## src/rtl/rvvi_depacketizer_pkg.sv

```systemverilog
// Shared RVVI trace-link constants: record/frame sizing, header offsets and
// the default link addressing used by both the packetizer and depacketizer.
package rvvi_depacketizer_pkg;

    localparam int XLEN = 64;

    // Frame header layout (bit offsets into the reassembled frame)
    localparam int SRC_OFF     = 0;
    localparam int DST_OFF     = 48;
    localparam int ETYPE_OFF   = 96;
    localparam int PAYLOAD_OFF = 112;

    // Default link addressing
    localparam logic [47:0] DEFAULT_DST_MAC  = 48'h8F54_0000_1654;
    localparam logic [15:0] DEFAULT_ETH_TYPE = 16'h005c;

    // Beat counter: 10 bits, saturating
    localparam int          WCNT_W   = 10;
    localparam logic [9:0]  WCNT_MAX = 10'd1023;

    // Receive FSM encoding
    localparam logic STATE_RECV = 1'b0;
    localparam logic STATE_HOLD = 1'b1;

    // Width of the compressed RVVI record for a given number of CSR slots
    function automatic int rvviWidth(input int csrs);
        return 72 + 5 * XLEN + csrs * (XLEN + 16);
    endfunction

    // Number of 32-bit beats needed to carry header plus record
    function automatic int rvviFrameWords(input int recordWidth);
        return (PAYLOAD_OFF + recordWidth + 31) / 32;
    endfunction

endpackage

```

## src/rtl/rvvi_frame_buffer.sv

```systemverilog
// Indexed word store for one frame. Exposes the frame as it will stand after
// the current write so that the last beat can be checked and captured in the
// same cycle it arrives.
module rvvi_frame_buffer #(
    parameter int FRAME_WORDS = 24,
    parameter int IDX_W       = 5
) (
    input  logic                     clk,
    input  logic                     reset,
    input  logic                     we,
    input  logic [IDX_W-1:0]         wrIdx,
    input  logic [31:0]              wrData,
    output logic [FRAME_WORDS*32-1:0] frameNext
);

    logic [FRAME_WORDS*32-1:0] frameR;

    // Merge the incoming word into its slot of the stored frame
    always_comb begin
        frameNext = frameR;
        for (int i = 0; i < FRAME_WORDS; i++) begin
            if (we && (wrIdx == IDX_W'(i))) begin
                frameNext[i*32 +: 32] = wrData;
            end else begin
                frameNext[i*32 +: 32] = frameR[i*32 +: 32];
            end
        end
    end

    // Frame storage; contents are discarded on reset
    always_ff @(posedge clk) begin
        if (reset) begin
            frameR <= '0;
        end else begin
            frameR <= frameNext;
        end
    end

endmodule

```

## src/rtl/rvvi_depacketizer.sv

```systemverilog
// Receive side of the RVVI trace link: reassembles 32-bit beats into a frame,
// validates length, strobes and header, and hands the recovered record to a
// consumer over valid/ready. Dropped frames never disturb the presented record.
module rvvi_depacketizer
    import rvvi_depacketizer_pkg::*;
#(
    parameter int          MAX_CSRS = 3,
    parameter logic [47:0] DST_MAC  = DEFAULT_DST_MAC,
    parameter logic [15:0] ETH_TYPE = DEFAULT_ETH_TYPE
) (
    input  logic                             m_axi_aclk,
    input  logic                             reset,
    input  logic [31:0]                      RvviAxiRdata,
    input  logic [3:0]                       RvviAxiRstrb,
    input  logic                             RvviAxiRlast,
    input  logic                             RvviAxiRvalid,
    output logic                             RvviAxiRready,
    output logic [rvviWidth(MAX_CSRS)-1:0]   rvvi,
    output logic                             RvviValid,
    input  logic                             RvviReady,
    output logic                             FrameErr,
    output logic [31:0]                      FrameCount,
    output logic [31:0]                      DropCount
);

    localparam int RVVI_W      = rvviWidth(MAX_CSRS);
    localparam int FRAME_WORDS = rvviFrameWords(RVVI_W);
    localparam int FRAME_BITS  = FRAME_WORDS * 32;
    localparam int IDX_W       = $clog2(FRAME_WORDS);

    logic                  state;
    logic [WCNT_W-1:0]     wordCount;
    logic                  stickyErr;
    logic                  beat;
    logic                  we;
    logic                  stickyNext;
    logic                  lastBeat;
    logic                  goodFrame;
    logic                  badFrame;
    logic [FRAME_BITS-1:0] frameNext;
    logic                  unusedBits;

    // Beats are only taken while receiving and out of reset
    assign RvviAxiRready = (state == STATE_RECV) && !reset;
    assign RvviValid     = (state == STATE_HOLD);
    assign beat          = RvviAxiRvalid && RvviAxiRready;
    assign we            = beat && (wordCount < WCNT_W'(FRAME_WORDS));
    // Source MAC and pad bits are carried but not inspected
    assign unusedBits    = ^frameNext;

    rvvi_frame_buffer #(
        .FRAME_WORDS (FRAME_WORDS),
        .IDX_W       (IDX_W)
    ) u_buffer (
        .clk       (m_axi_aclk),
        .reset     (reset),
        .we        (we),
        .wrIdx     (wordCount[IDX_W-1:0]),
        .wrData    (RvviAxiRdata),
        .frameNext (frameNext)
    );

    // Frame verdict on the last beat, using the header after this beat's write
    always_comb begin
        stickyNext = stickyErr;
        lastBeat   = 1'b0;
        goodFrame  = 1'b0;
        badFrame   = 1'b0;
        if (beat) begin
            stickyNext = stickyErr || (RvviAxiRstrb != 4'hF);
            lastBeat   = RvviAxiRlast;
        end else begin
            stickyNext = stickyErr;
        end
        if (lastBeat) begin
            goodFrame = (wordCount == WCNT_W'(FRAME_WORDS - 1)) &&
                        !stickyNext &&
                        (frameNext[DST_OFF +: 48] == DST_MAC) &&
                        (frameNext[ETYPE_OFF +: 16] == ETH_TYPE);
            badFrame  = !goodFrame;
        end else begin
            goodFrame = 1'b0;
            badFrame  = 1'b0;
        end
    end

    // Receive/hold state machine
    always_ff @(posedge m_axi_aclk) begin
        if (reset) begin
            state <= STATE_RECV;
        end else begin
            case (state)
                STATE_RECV: if (goodFrame) state <= STATE_HOLD;
                STATE_HOLD: if (RvviReady) state <= STATE_RECV;
                default:    state <= STATE_RECV;
            endcase
        end
    end

    // Saturating beat counter and sticky strobe error, both cleared at frame end
    always_ff @(posedge m_axi_aclk) begin
        if (reset) begin
            wordCount <= '0;
            stickyErr <= 1'b0;
        end else if (beat) begin
            if (RvviAxiRlast) begin
                wordCount <= '0;
                stickyErr <= 1'b0;
            end else begin
                wordCount <= (wordCount != WCNT_MAX) ? wordCount + 10'd1 : wordCount;
                stickyErr <= stickyNext;
            end
        end
    end

    // Presented record only changes when a good frame is accepted
    always_ff @(posedge m_axi_aclk) begin
        if (reset) begin
            rvvi <= '0;
        end else if (goodFrame) begin
            rvvi <= frameNext[PAYLOAD_OFF +: RVVI_W];
        end
    end

    // Drop pulse and wrapping good/drop counters
    always_ff @(posedge m_axi_aclk) begin
        if (reset) begin
            FrameErr   <= 1'b0;
            FrameCount <= 32'd0;
            DropCount  <= 32'd0;
        end else begin
            FrameErr <= badFrame;
            if (goodFrame) FrameCount <= FrameCount + 32'd1;
            if (badFrame)  DropCount  <= DropCount + 32'd1;
        end
    end

endmodule
```

## config.mk

```make
export PLATFORM = asap7
export DESIGN_NAME = rvvi_depacketizer
export DESIGN_NICKNAME = d
export VERILOG_FILES = /design/src/rtl/rvvi_depacketizer_pkg.sv /design/src/rtl/rvvi_frame_buffer.sv /design/src/rtl/rvvi_depacketizer.sv
export SDC_FILE = /design/constraint.sdc
export NUM_CORES = 2
export LEC_CHECK = 0
export BUFFER_PORTS_ARGS = -buffer_cell BUFx2_ASAP7_75t_R
export CORE_ASPECT_RATIO = 2
export CORE_MARGIN = 1
export CORE_UTILIZATION = 64
export CORNER = TC
export DETAILED_ROUTE_END_ITERATION = 12
export PLACE_DENSITY = 0.84
export SLEW_MARGIN = 10
export SYNTH_ARGS = -nofsm -noshare
export SYNTH_HDL_FRONTEND = slang
export SYNTH_SLANG_ARGS = --single-unit
```

## constraint.sdc

```tcl
# times in ps, capacitances in fF
create_clock -name m_axi_aclk -period 860 [get_ports m_axi_aclk]
set_input_delay 86 -clock m_axi_aclk [delete_from_list [all_inputs] [get_ports m_axi_aclk]]
set_output_delay 86 -clock m_axi_aclk [all_outputs]
set_load 0.5 [all_outputs]
```

## asap7_excerpts/config.mk

```make
# Some lines of asap7/config.mk
# The design's config.mk overrides what is set with ?=.
export DONT_USE_CELLS          = *x1p*_ASAP7* *xp*_ASAP7*
export DONT_USE_CELLS          += SDF* ICG*
export MIN_ROUTING_LAYER       ?= M2
export MIN_CLK_ROUTING_LAYER   ?= M4
export MAX_ROUTING_LAYER       ?= M7
```

## asap7_excerpts/tech.lef

```lef
# Some lines of asap7/lef/asap7_tech_1x_201209.lef
LAYER M1
  TYPE ROUTING ;
  DIRECTION VERTICAL ;
  PITCH 0.036 ;
  WIDTH 0.018 ;
END M1
LAYER M2
  TYPE ROUTING ;
  DIRECTION HORIZONTAL ;
  WIDTH 0.018 ;
  PITCH 0.045 0.036 ;
END M2
LAYER M3
  TYPE ROUTING ;
  DIRECTION VERTICAL ;
  PITCH 0.036 ;
  WIDTH 0.018 ;
END M3
LAYER M4
  TYPE ROUTING ;
  DIRECTION HORIZONTAL ;
  PITCH 0.048 ;
  WIDTH 0.024 ;
END M4
LAYER M5
  TYPE ROUTING ;
  DIRECTION VERTICAL ;
  PITCH 0.048 ;
  WIDTH 0.024 ;
END M5
LAYER M6
  TYPE ROUTING ;
  DIRECTION HORIZONTAL ;
  PITCH 0.064 ;
  WIDTH 0.032 ;
END M6
LAYER M7
  TYPE ROUTING ;
  DIRECTION VERTICAL ;
  PITCH 0.064 ;
  WIDTH 0.032 ;
  TYPE ROUTING ;
  DIRECTION VERTICAL ;
END M7
# Some lines of asap7/lef/asap7sc7p5t_28_R_1x_220121a.lef
SITE asap7sc7p5t
  CLASS CORE ;
  SIZE 0.054 BY 0.270 ;
END asap7sc7p5t
```

## asap7_excerpts/setRC.tcl

```tcl
# Some lines of asap7/setRC.tcl
# kohm/um and fF/um, for estimates until the routed wires are extracted.
set_layer_rc -layer M2 -resistance 4.62311E-02 -capacitance 1.84542E-01
set_layer_rc -layer M3 -resistance 3.63251E-02 -capacitance 1.53955E-01
set_layer_rc -layer M4 -resistance 2.03083E-02 -capacitance 1.89434E-01
set_layer_rc -layer M5 -resistance 1.93005E-02 -capacitance 1.71593E-01
set_layer_rc -layer M6 -resistance 1.18619E-02 -capacitance 1.76146E-01
set_layer_rc -layer M7 -resistance 1.25311E-02 -capacitance 1.47030E-01
set_wire_rc -signal -resistance 3.23151E-02 -capacitance 1.73323E-01
set_wire_rc -clock -resistance 5.13971E-02 -capacitance 1.44549E-01
```

## asap7_excerpts/cells.lib

```liberty
/* An excerpt, not the whole library; the values are those that the flow read. It holds, for a
   selection of cell families, the type with the most total area after synthesis. Some cells of the
   worst setup path after synthesis are included. Some of that path's arcs have their delay table,
   in full. All files have the units and conditions of the first. Other cells, attributes and tables
   are omitted. */
/* asap7/lib/NLDM/asap7sc7p5t_INVBUF_RVT_TT_nldm_220122.lib.gz */
library (asap7sc7p5t_INVBUF_RVT_TT_nldm_211120) {
  delay_model : table_lookup;
  capacitive_load_unit (1,ff);
  leakage_power_unit : "1pW";
  time_unit : "1ps";
  voltage_unit : "1V";
  nom_temperature : 25;
  nom_voltage : 0.7;
  operating_conditions (PVT_0P7V_25C) {
    process : 1;
    temperature : 25;
    voltage : 0.7;
  }
  lu_table_template (delay_template_7x7_x1) {
    variable_1 : input_net_transition;
    variable_2 : total_output_net_capacitance;
  }
  cell (BUFx3_ASAP7_75t_R) {
    area : 0.08748;
    pin (Y) {
      direction : output;
      function : "A";
      timing () {
        related_pin : "A";
        timing_sense : positive_unate;
        timing_type : combinational;
        cell_fall (delay_template_7x7_x1) {
          index_1 ("5, 10, 20, 40, 80, 160, 320");
          index_2 ("1.44, 2.88, 5.76, 11.52, 23.04, 46.08, 92.16");
          values ( \
            "16.6395, 18.8667, 22.6254, 29.2754, 41.9648, 67.0208, 116.975", \
            "18.3329, 20.5664, 24.3236, 30.9962, 43.6936, 68.7655, 118.733", \
            "22.0225, 24.2364, 27.9728, 34.4761, 47.1618, 72.2073, 122.171", \
            "28.2286, 30.5576, 34.4179, 41.1153, 53.6814, 78.6843, 128.637", \
            "36.802, 39.3076, 43.3931, 50.3196, 63.009, 88.0221, 137.98", \
            "48.5232, 51.374, 55.7983, 62.9923, 75.8811, 100.929, 150.946", \
            "64.3952, 67.6884, 72.6856, 80.5673, 93.6845, 118.575, 168.232" \
          );
        }
      }
    }
    pin (A) {
      direction : input;
      capacitance : 0.62959;
    }
  }
  cell (INVx1_ASAP7_75t_R) {
    area : 0.04374;
    pin (Y) {
      direction : output;
      function : "!A";
      timing () {
        related_pin : "A";
        timing_sense : negative_unate;
        timing_type : combinational;
        cell_rise (delay_template_7x7_x1) {
          index_1 ("5, 10, 20, 40, 80, 160, 320");
          index_2 ("0.72, 1.44, 2.88, 5.76, 11.52, 23.04, 46.08");
          values ( \
            "6.90715, 9.84125, 15.5755, 26.9756, 49.6911, 95.0852, 185.841", \
            "8.69936, 11.6159, 17.3129, 28.738, 51.4415, 96.774, 187.526", \
            "11.5932, 15.2686, 21.1646, 32.4575, 55.0418, 100.506, 191.151", \
            "15.6899, 20.6986, 28.2361, 39.9619, 62.513, 107.798, 198.791", \
            "21.0838, 28.1233, 38.7407, 54.3196, 77.9532, 123.03, 213.516", \
            "28.5652, 38.3047, 53.061, 74.7708, 106.1, 154.007, 243.749", \
            "38.8422, 52.0426, 72.259, 102.852, 146.785, 210.057, 305.864" \
          );
        }
      }
    }
    pin (A) {
      direction : input;
      capacitance : 0.619928;
    }
  }
}
/* asap7/lib/NLDM/asap7sc7p5t_OA_RVT_TT_nldm_211120.lib.gz */
library (asap7sc7p5t_OA_RVT_TT_nldm_211120) {
  cell (OA211x2_ASAP7_75t_R) {
    area : 0.11664;
    leakage_power () {
      value : 158.446;
    }
    pin (Y) {
      direction : output;
      function : "(A1 * B * C) + (A2 * B * C)";
    }
    pin (A1) {
      direction : input;
      capacitance : 0.488092;
    }
    pin (A2) {
      direction : input;
      capacitance : 0.516908;
    }
    pin (B) {
      direction : input;
      capacitance : 0.393812;
    }
    pin (C) {
      direction : input;
      capacitance : 0.404454;
    }
  }
}
/* asap7/lib/NLDM/asap7sc7p5t_SEQ_RVT_TT_nldm_220123.lib */
library (asap7sc7p5t_SEQ_RVT_TT_nldm_220123) {
  cell (DFFHQNx1_ASAP7_75t_R) {
    area : 0.2916;
    leakage_power () {
      value : 229.737;
    }
    pin (QN) {
      direction : output;
      function : "IQN";
    }
    pin (CLK) {
      direction : input;
      capacitance : 0.474736;
    }
    pin (D) {
      direction : input;
      capacitance : 0.558822;
    }
    ff (IQN,IQNN) {
      clocked_on : "CLK";
      next_state : "!D";
    }
  }
}
/* asap7/lib/NLDM/asap7sc7p5t_SIMPLE_RVT_TT_nldm_211120.lib.gz */
library (asap7sc7p5t_SIMPLE_RVT_TT_nldm_211120) {
  lu_table_template (delay_template_7x7_x1) {
    variable_1 : input_net_transition;
    variable_2 : total_output_net_capacitance;
  }
  cell (AND3x1_ASAP7_75t_R) {
    area : 0.08748;
    pin (Y) {
      direction : output;
      function : "(A * B * C)";
      timing () {
        related_pin : "C";
        timing_sense : positive_unate;
        timing_type : combinational;
        cell_rise (delay_template_7x7_x1) {
          index_1 ("5, 10, 20, 40, 80, 160, 320");
          index_2 ("0.72, 1.44, 2.88, 5.76, 11.52, 23.04, 46.08");
          values ( \
            "23.3016, 27.0503, 33.5195, 45.324, 68.1895, 113.614, 204.341", \
            "24.2844, 28.0267, 34.4878, 46.3021, 69.1707, 114.61, 205.326", \
            "26.0358, 29.7683, 36.2138, 48.0218, 70.8849, 116.319, 207.043", \
            "28.9377, 32.7618, 39.3041, 51.1692, 74.0579, 119.489, 210.214", \
            "33.3822, 37.2865, 43.9505, 56.0574, 79.0223, 124.483, 215.224", \
            "39.6781, 43.7865, 50.6245, 62.7533, 85.8418, 131.498, 222.377", \
            "48.1156, 52.6303, 59.9047, 72.4038, 95.6326, 141.312, 232.267" \
          );
        }
      }
    }
    pin (A) {
      direction : input;
      capacitance : 0.589755;
    }
    pin (B) {
      direction : input;
      capacitance : 0.553015;
    }
    pin (C) {
      direction : input;
      capacitance : 0.55229;
    }
  }
  cell (NAND2x1_ASAP7_75t_R) {
    area : 0.08748;
    leakage_power () {
      value : 91.2355;
    }
    pin (Y) {
      direction : output;
      function : "(!A) + (!B)";
    }
    pin (A) {
      direction : input;
      capacitance : 0.990183;
    }
    pin (B) {
      direction : input;
      capacitance : 0.990331;
    }
  }
  cell (NOR2x1_ASAP7_75t_R) {
    area : 0.08748;
    leakage_power () {
      value : 82.0628;
    }
    pin (Y) {
      direction : output;
      function : "(!A * !B)";
    }
    pin (A) {
      direction : input;
      capacitance : 1.00136;
    }
    pin (B) {
      direction : input;
      capacitance : 1.01718;
    }
  }
}
```

Word level (Yosys, flattened, before mapping) --
Cells that the tools add are included.
Word-level totals: output and inout bits 699, logic and storage cells 110, register bits after elaboration 1421
Operators by class: eq/ne operators 28, muxes and demuxes 33, bitwise gates (word level) 1, magnitude comparators 1, add/subtract/negate cells 3, reductions and logical operators 35
Operator list (number):
- 2-to-1 mux 32 bit | 22
- adder 32 x 1 -> 32 bit (second input constant) | 2
- equality test 48 bit (second input constant) | 1
- equality test 5 x 4 -> 1 bit (second input constant) | 8
- equality test 5 bit (second input constant) | 8
- logical AND 1 bit | 29
- equality test 5 x 3 -> 1 bit (second input constant) | 4
- 2-to-1 mux 10 bit | 2
- equality test 16 x 7 -> 1 bit (second input constant) | 1
- adder 10 x 1 -> 10 bit (second input constant) | 1
- equality test 10 x 5 -> 1 bit (second input constant) | 1
- equality test 5 x 2 -> 1 bit (second input constant) | 2
- less-than comparator 10 x 5 -> 1 bit (second input constant) | 1
- != test 10 bit (second input constant) | 1
- 2-to-1 mux 8 bit | 1
- 2-to-1 mux 1 bit | 7
- equality test 5 x 1 -> 1 bit (second input constant) | 1
- != test 4 bit (second input constant) | 1
- logical NOT 1 bit | 3
- one-hot mux 1 bit (2 select lines) | 1
- AND reduction 2 bit | 1
- nonzero test 2 bit | 1
- logical OR 1 bit | 1
- NOT 1 bit | 1

Longest topological paths before layout --
depth in word-level cells 12, mapped depth 16, depth with buffers taken out 9

Hierarchy --
From an unflattened synthesis, not the netlist that was laid out.
Unflattened totals: cell total of the unflattened synthesis 7364, area total of the unflattened synthesis 954.042 um2
By module, submodules not included:
- rvvi_frame_buffer | times used 1, cells an instance 4030, area each 528.962 um2, sequential area each 223.949 um2
- rvvi_depacketizer | times used 1, cells an instance 3334, area each 425.080 um2, sequential area each 206.744 um2

Worst setup path before layout --
No wires, ideal clock.
path kind in2reg, from input reset, to register rvvi[452], cell stages on the path 14, data arrival time 523.3 ps, setup time 20.1 ps, data required time 839.9 ps, path slack 316.6 ps, cells stage by stage BUFx3 > INVx1 > AND5x2 > BUFx3 > AND5x1 > AO21x1 > AND5x1 > AND3x1 > AND4x1 > BUFx3 > BUFx6f > BUFx2 > BUFx2 > OA211x2
On the way: longest elaborated chain between the ends 10, elaborated cells on any way between the ends 21
RTL lines:
- from (decl) | line rvvi_depacketizer.sv:12 | input logic reset,
- logical NOT 1 bit | line rvvi_depacketizer.sv:44 | assign RvviAxiRready = (state == STATE_RECV) && !reset;
- logical AND 1 bit | line rvvi_depacketizer.sv:44
- logical AND 1 bit | line rvvi_depacketizer.sv:46 | assign beat = RvviAxiRvalid && RvviAxiRready;
- logical AND 1 bit | line rvvi_depacketizer.sv:47 | assign we = beat && (wordCount < WCNT_W'(FRAME_WORDS));
- logical AND 1 bit | line rvvi_frame_buffer.sv:22 | if (we && (wrIdx == IDX_W'(i))) begin
- 2-to-1 mux 32 bit | line rvvi_frame_buffer.sv:22
- equality test 48 bit | line rvvi_depacketizer.sv:78 | (frameNext[DST_OFF +: 48] == DST_MAC) &&
- logical AND 1 bit | line rvvi_depacketizer.sv:77 | !stickyNext &&
- logical AND 1 bit | line rvvi_depacketizer.sv:78
- 2-to-1 mux 1 bit | line rvvi_depacketizer.sv:75 | if (lastBeat) begin
- to (signal assigned) | line rvvi_depacketizer.sv:121 | rvvi <= frameNext[PAYLOAD_OFF +: RVVI_W];
- to (decl) | line rvvi_depacketizer.sv:18 | output logic [rvviWidth(MAX_CSRS)-1:0] rvvi,
Parallel ways exist; a longest one is shown, timed or not. A chain may end at the register's enable or synchronous reset.

Worst setup path after layout --
from input reset, to register rvvi[152]
The elaborated chain is that of the path after synthesis.

Cells and area after synthesis, for the excerpt's cell types --
Instances and area:
- DFFHQNx1 | number 1405, total area 409.698 um2
- NOR2x1 | number 1143, total area 99.990 um2
- OA211x2 | number 671, total area 78.265 um2
- NAND2x1 | number 709, total area 62.023 um2
- INVx1 | number 748, total area 32.718 um2
- AND3x1 | number 215, total area 18.808 um2
- BUFx3 | number 43, total area 3.762 um2
- types not in the excerpt (29) | number 1587, total area 144.109 um2
- total | number 6521, total area 849.372 um2

Worst setup path after synthesis, arc by arc --
No wires, ideal clock.
Launch: path kind in2reg, arrival at the input port 86.0 ps
Arcs:
- BUFx3 | pins A to Y, transitions fall to fall, slew at the input 0.0 ps, fanout 9, load capacitance 4.93 fF, cell delay 19.8 ps, arrival at the output 105.8 ps
- INVx1 | pins A to Y, transitions fall to rise, slew at the input 15.7 ps, fanout 9, load capacitance 5.66 fF, cell delay 30.4 ps, arrival at the output 136.3 ps
- AND5x2 | pins D to Y, transitions rise to rise, slew at the input 51.9 ps, fanout 7, load capacitance 4.73 fF, cell delay 55.6 ps, arrival at the output 191.9 ps
- BUFx3 | pins A to Y, transitions rise to rise, slew at the input 31.2 ps, fanout 10, load capacitance 5.90 fF, cell delay 30.2 ps, arrival at the output 222.1 ps
- AND5x1 | pins D to Y, transitions rise to rise, slew at the input 21.8 ps, fanout 1, load capacitance 0.56 fF, cell delay 42.1 ps, arrival at the output 264.1 ps
- AO21x1 | pins B to Y, transitions rise to rise, slew at the input 15.5 ps, fanout 2, load capacitance 0.93 fF, cell delay 18.1 ps, arrival at the output 282.2 ps
- AND5x1 | pins B to Y, transitions rise to rise, slew at the input 12.9 ps, fanout 1, load capacitance 0.55 fF, cell delay 37.7 ps, arrival at the output 319.9 ps
- AND3x1 | pins C to Y, transitions rise to rise, slew at the input 15.3 ps, fanout 3, load capacitance 2.36 fF, cell delay 33.1 ps, arrival at the output 353.0 ps
- AND4x1 | pins C to Y, transitions rise to rise, slew at the input 26.6 ps, fanout 1, load capacitance 0.63 fF, cell delay 32.5 ps, arrival at the output 385.5 ps
- BUFx3 | pins A to Y, transitions rise to rise, slew at the input 14.5 ps, fanout 7, load capacitance 4.88 fF, cell delay 23.9 ps, arrival at the output 409.5 ps
- BUFx6f | pins A to Y, transitions rise to rise, slew at the input 18.6 ps, fanout 10, load capacitance 7.15 fF, cell delay 22.7 ps, arrival at the output 432.1 ps
- BUFx2 | pins A to Y, transitions rise to rise, slew at the input 14.9 ps, fanout 10, load capacitance 5.49 fF, cell delay 29.3 ps, arrival at the output 461.5 ps
- BUFx2 | pins A to Y, transitions rise to rise, slew at the input 27.8 ps, fanout 10, load capacitance 5.17 fF, cell delay 32.5 ps, arrival at the output 493.9 ps
- OA211x2 | pins A2 to Y, transitions rise to rise, slew at the input 26.6 ps, fanout 1, load capacitance 0.56 fF, cell delay 29.3 ps, arrival at the output 523.3 ps
End of the path: data arrival time 523.3 ps, data required time 839.9 ps, path slack 316.6 ps

==> impl_metrics.toml <==
[global_routing]
grt_pass1_vias = 52100
grt_util_all_layers_pct = 16.5
grt_overflow = 0
grt_start_max_net_pins = 243
grt_pass1_wl_mm = 30.6

[routing]
vias_per_cell = 8.03
postRouteAntennaNets = 0
vias = 59400
dr.pass1.iters = 5
drc = 0
totalWireLength_mm = 21.3
wl_per_cell_um = 2.88
drtIter0Drc = 1668

[logic_synthesis]
synth_comb_area_leader = "simple AND/OR/NAND/NOR gates"
syn_avg_cell_area_sq_um = 0.130
syn_inst = 6521
ys_types = 36
synth-simple-area-share_pct = 24.3
synth.area.top_cells = "DFFHQNx1, NOR2x1, OA211x2"
synthXorXnorAreaFrac_pct = 0.0944
ys.flop_type = "DFFHQNx1"
synthAdderAreaFrac_pct = 0
ys_seq_area_share_pct = 48.2
synth_top_area_cell = "DFFHQNx1"
syn_area_sq_um = 849
synth_top_area_share_pct = 48.2
synth-compound-area-share_pct = 18.5
synth_nets = 6562
yosys_warnings = 1
ys_seq_elements = 1405
synth-async-reset-ratio_pct = 0

[clock_tree]
numCtsBuffers = 60
htreeDepth = 2
clock_latency_ps = 99
ctsResizeCount = 0
root_buffer = "BUFx16f"
holdBufCountCts = 0
cts_tree = "done"
cts_setup_buffers = 0
cts_sinks = 1405
clockBufferDepth = 3
clk_pin_slew_ps = 18

[floorplanning]
rows = 190
io_pins = 740
die_h_um = 53.5
fp.dieW_um = 27.8
start_util_pct = 64.4
core_region_area_sq_um = 1320
die-area_sq_um = 1490

[sta]
rsz0062_at_grt = "no"
skew_ps = 13.5
finalSetupViolCount = 7
drv_slew = 49
worst_slack_ps = -1.22
hold_viol = 0
worst_pin_slew_ps = 336
fmax_mhz = 1160
min_period_over_period_pct = 100
min_period_ps = 861
setup-tns-final_ps = -6.06
relSlewSlack_pct = -4.93

[worst_setup_path]
cpMaxStageDelayCell = "AND5x2"
cp-end-kind = "flip-flop"
path_cells = "BUFx8, INVx4, AND5x2, NAND2x1, BUFx3, AO21x1, AND4x1, AND3x1, AND4x2, BUFx24, BUFx24, OA211x2"
worstPathRequired_ps = 936
critPathTopFamily = "simple AND/OR/NAND/NOR gates"
worst-path-max-fanout = 123
arrival_ps = 937
worst-path-buf-inv = 5
critPathKind = "primary input to flip-flop"
ff2ff_setup_slack_ps = 13
start_kind = "primary input"
path_common_cell = "BUFx24"
max_stage_delay_ps = 96

[run_status]
outcome = "finished with violations"
violations = "max-slew violations, negative setup slack"

[power]
combPwrFrac_pct = 3.1
switching_share_pct = 21.0
seq_power_share_pct = 54.0
vdd_drop_max_mv = 2.98
p_leak_nw = 947
power_mw = 3.58
p_per_area_nw_per_um2 = 3870
switching_power_mw = 0.751
pwr-share-clk_pct = 42.8
power.internal_mw = 2.82

[place]
place_ws_ps = 33.5
dpl.hpwl_mm = 14.2
gp_congestion = 0.627
io_buffers = 739

[final_layout]
nNetsFinal = 6912
layout_common_cells = "DFFHQNx1, NOR2x1, INVx1"
synthToLayoutAreaGrowth_pct = 8.85
final_common_cell = "DFFHQNx1"
drive_gt1_share_pct = 25.2
n_antenna_cell = 0

[job]
cap_violations = 0

[worst_hold_path]
hp-class = "primary input to flip-flop"
==> worst paths after layout <==
check                                   from  cells after the start                               to
max                                    reset                     12           rvvi[152]$_SDFFE_PP0P_
min                                RvviReady                      3             RvviValid$_SDFF_PP0_
max reg2reg        wordCount[2]$_SDFFE_PP0P_                     12            rvvi[82]$_SDFFE_PP0P_
min reg2reg  u_buffer.frameR[507]$_SDFF_PP0_                      3  u_buffer.frameR[507]$_SDFF_PP0_
==> registers in the layout, summed over array words and instances, names as in the netlist <==
signal and cells:
FrameErr 1, u_buffer.frameR 696, stickyErr 1, RvviValid 1, DropCount 32, FrameCount 32, rvvi 632, wordCount 10
==> cells in the mapped netlist (4+ instances only) <==
master,n
OAI21x1,45
OA211x2,671
XNOR2x2,4
OA21x2,27
AND2x2,38
AO21x1,682
BUFx2,500
NOR2x1,1143
DFFHQNx1,1405
AO31x2,10
OR3x1,54
NAND3x1,20
AND3x1,215
AND5x1,23
NAND2x1,709
OR4x1,39
BUFx6f,11
AOI21x1,36
INVx1,748
AOI211x1,6
BUFx4f,5
AND4x1,27
OR5x1,14
OA221x2,6
OA31x2,5
BUFx3,43
OR2x2,18
==> per-layer routing <==
layer  track usage, %  wire (um)  vias to the layer above
M5               4.18        874                       11
M3               35.0      10600                     4741
M1                  -          -                    21800
M6             0.0168          9                        7
M4               4.31       3180                      607
M2               36.8       6600                    32300
M7             0.0742         11                        -
==> per-stage QoR <==
| stage | cells | instance area, sq um | utilization, % | hold WS, ps |
|---|---|---|---|---|
| detailed placement | 7279 | 887 | 67.3 | 63.9 |
| global route | 7391 | 925 | 70.1 | 12.3 |
| CTS | 7385 | 922 | 69.9 | 7.51 |
| floorplan | 6521 | 849 | - | 60.1 |
| global placement | 7279 | 887 | 67.3 | 63.4 |
| finish | 7391 | 925 | 70.1 | 20.6 |
==> power groups by stage <==
stage	combinational, mW	sequential, mW	clock, mW
floorplan	0.0815	2.01	0
global placement	0.108	2.01	0
detailed placement	0.108	2.01	0
CTS	0.109	1.94	1.53
global route	0.115	1.93	1.58
finish	0.112	1.93	1.53
==> layout make-up <==
type / instances / area [sq um]
Sequential cell: 1405 / 410
Fill cell: 6621 / 394
Multi-Input combinational cell: 3808 / 364
Timing Repair Buffer: 848 / 68.8
Clock buffer: 91 / 33.3
Inverter: 748 / 32.8
Tap cell: 476 / 13.9
Clock inverter: 15 / 1.82
==> tightest hold or removal path, stage by stage <==
cell and delay, ps:
BUFx2 14, NOR2x1 7, OA21x2 22
==> kinds of logic (layout without fill, tap and decap cells) <==
| kind of cell | count (synthesis) | count (layout) |
|---|---|---|
| AO/OA/AOI/OAI | 1496 | 1496 |
| XOR/XNOR | 5 | 5 |
| buffers and inverters | 1308 | 1702 |
| AND/OR/NAND/NOR | 2307 | 2307 |
| flip-flops | 1405 | 1405 |
No activity file was read; power rests on OpenSTA's default activity.
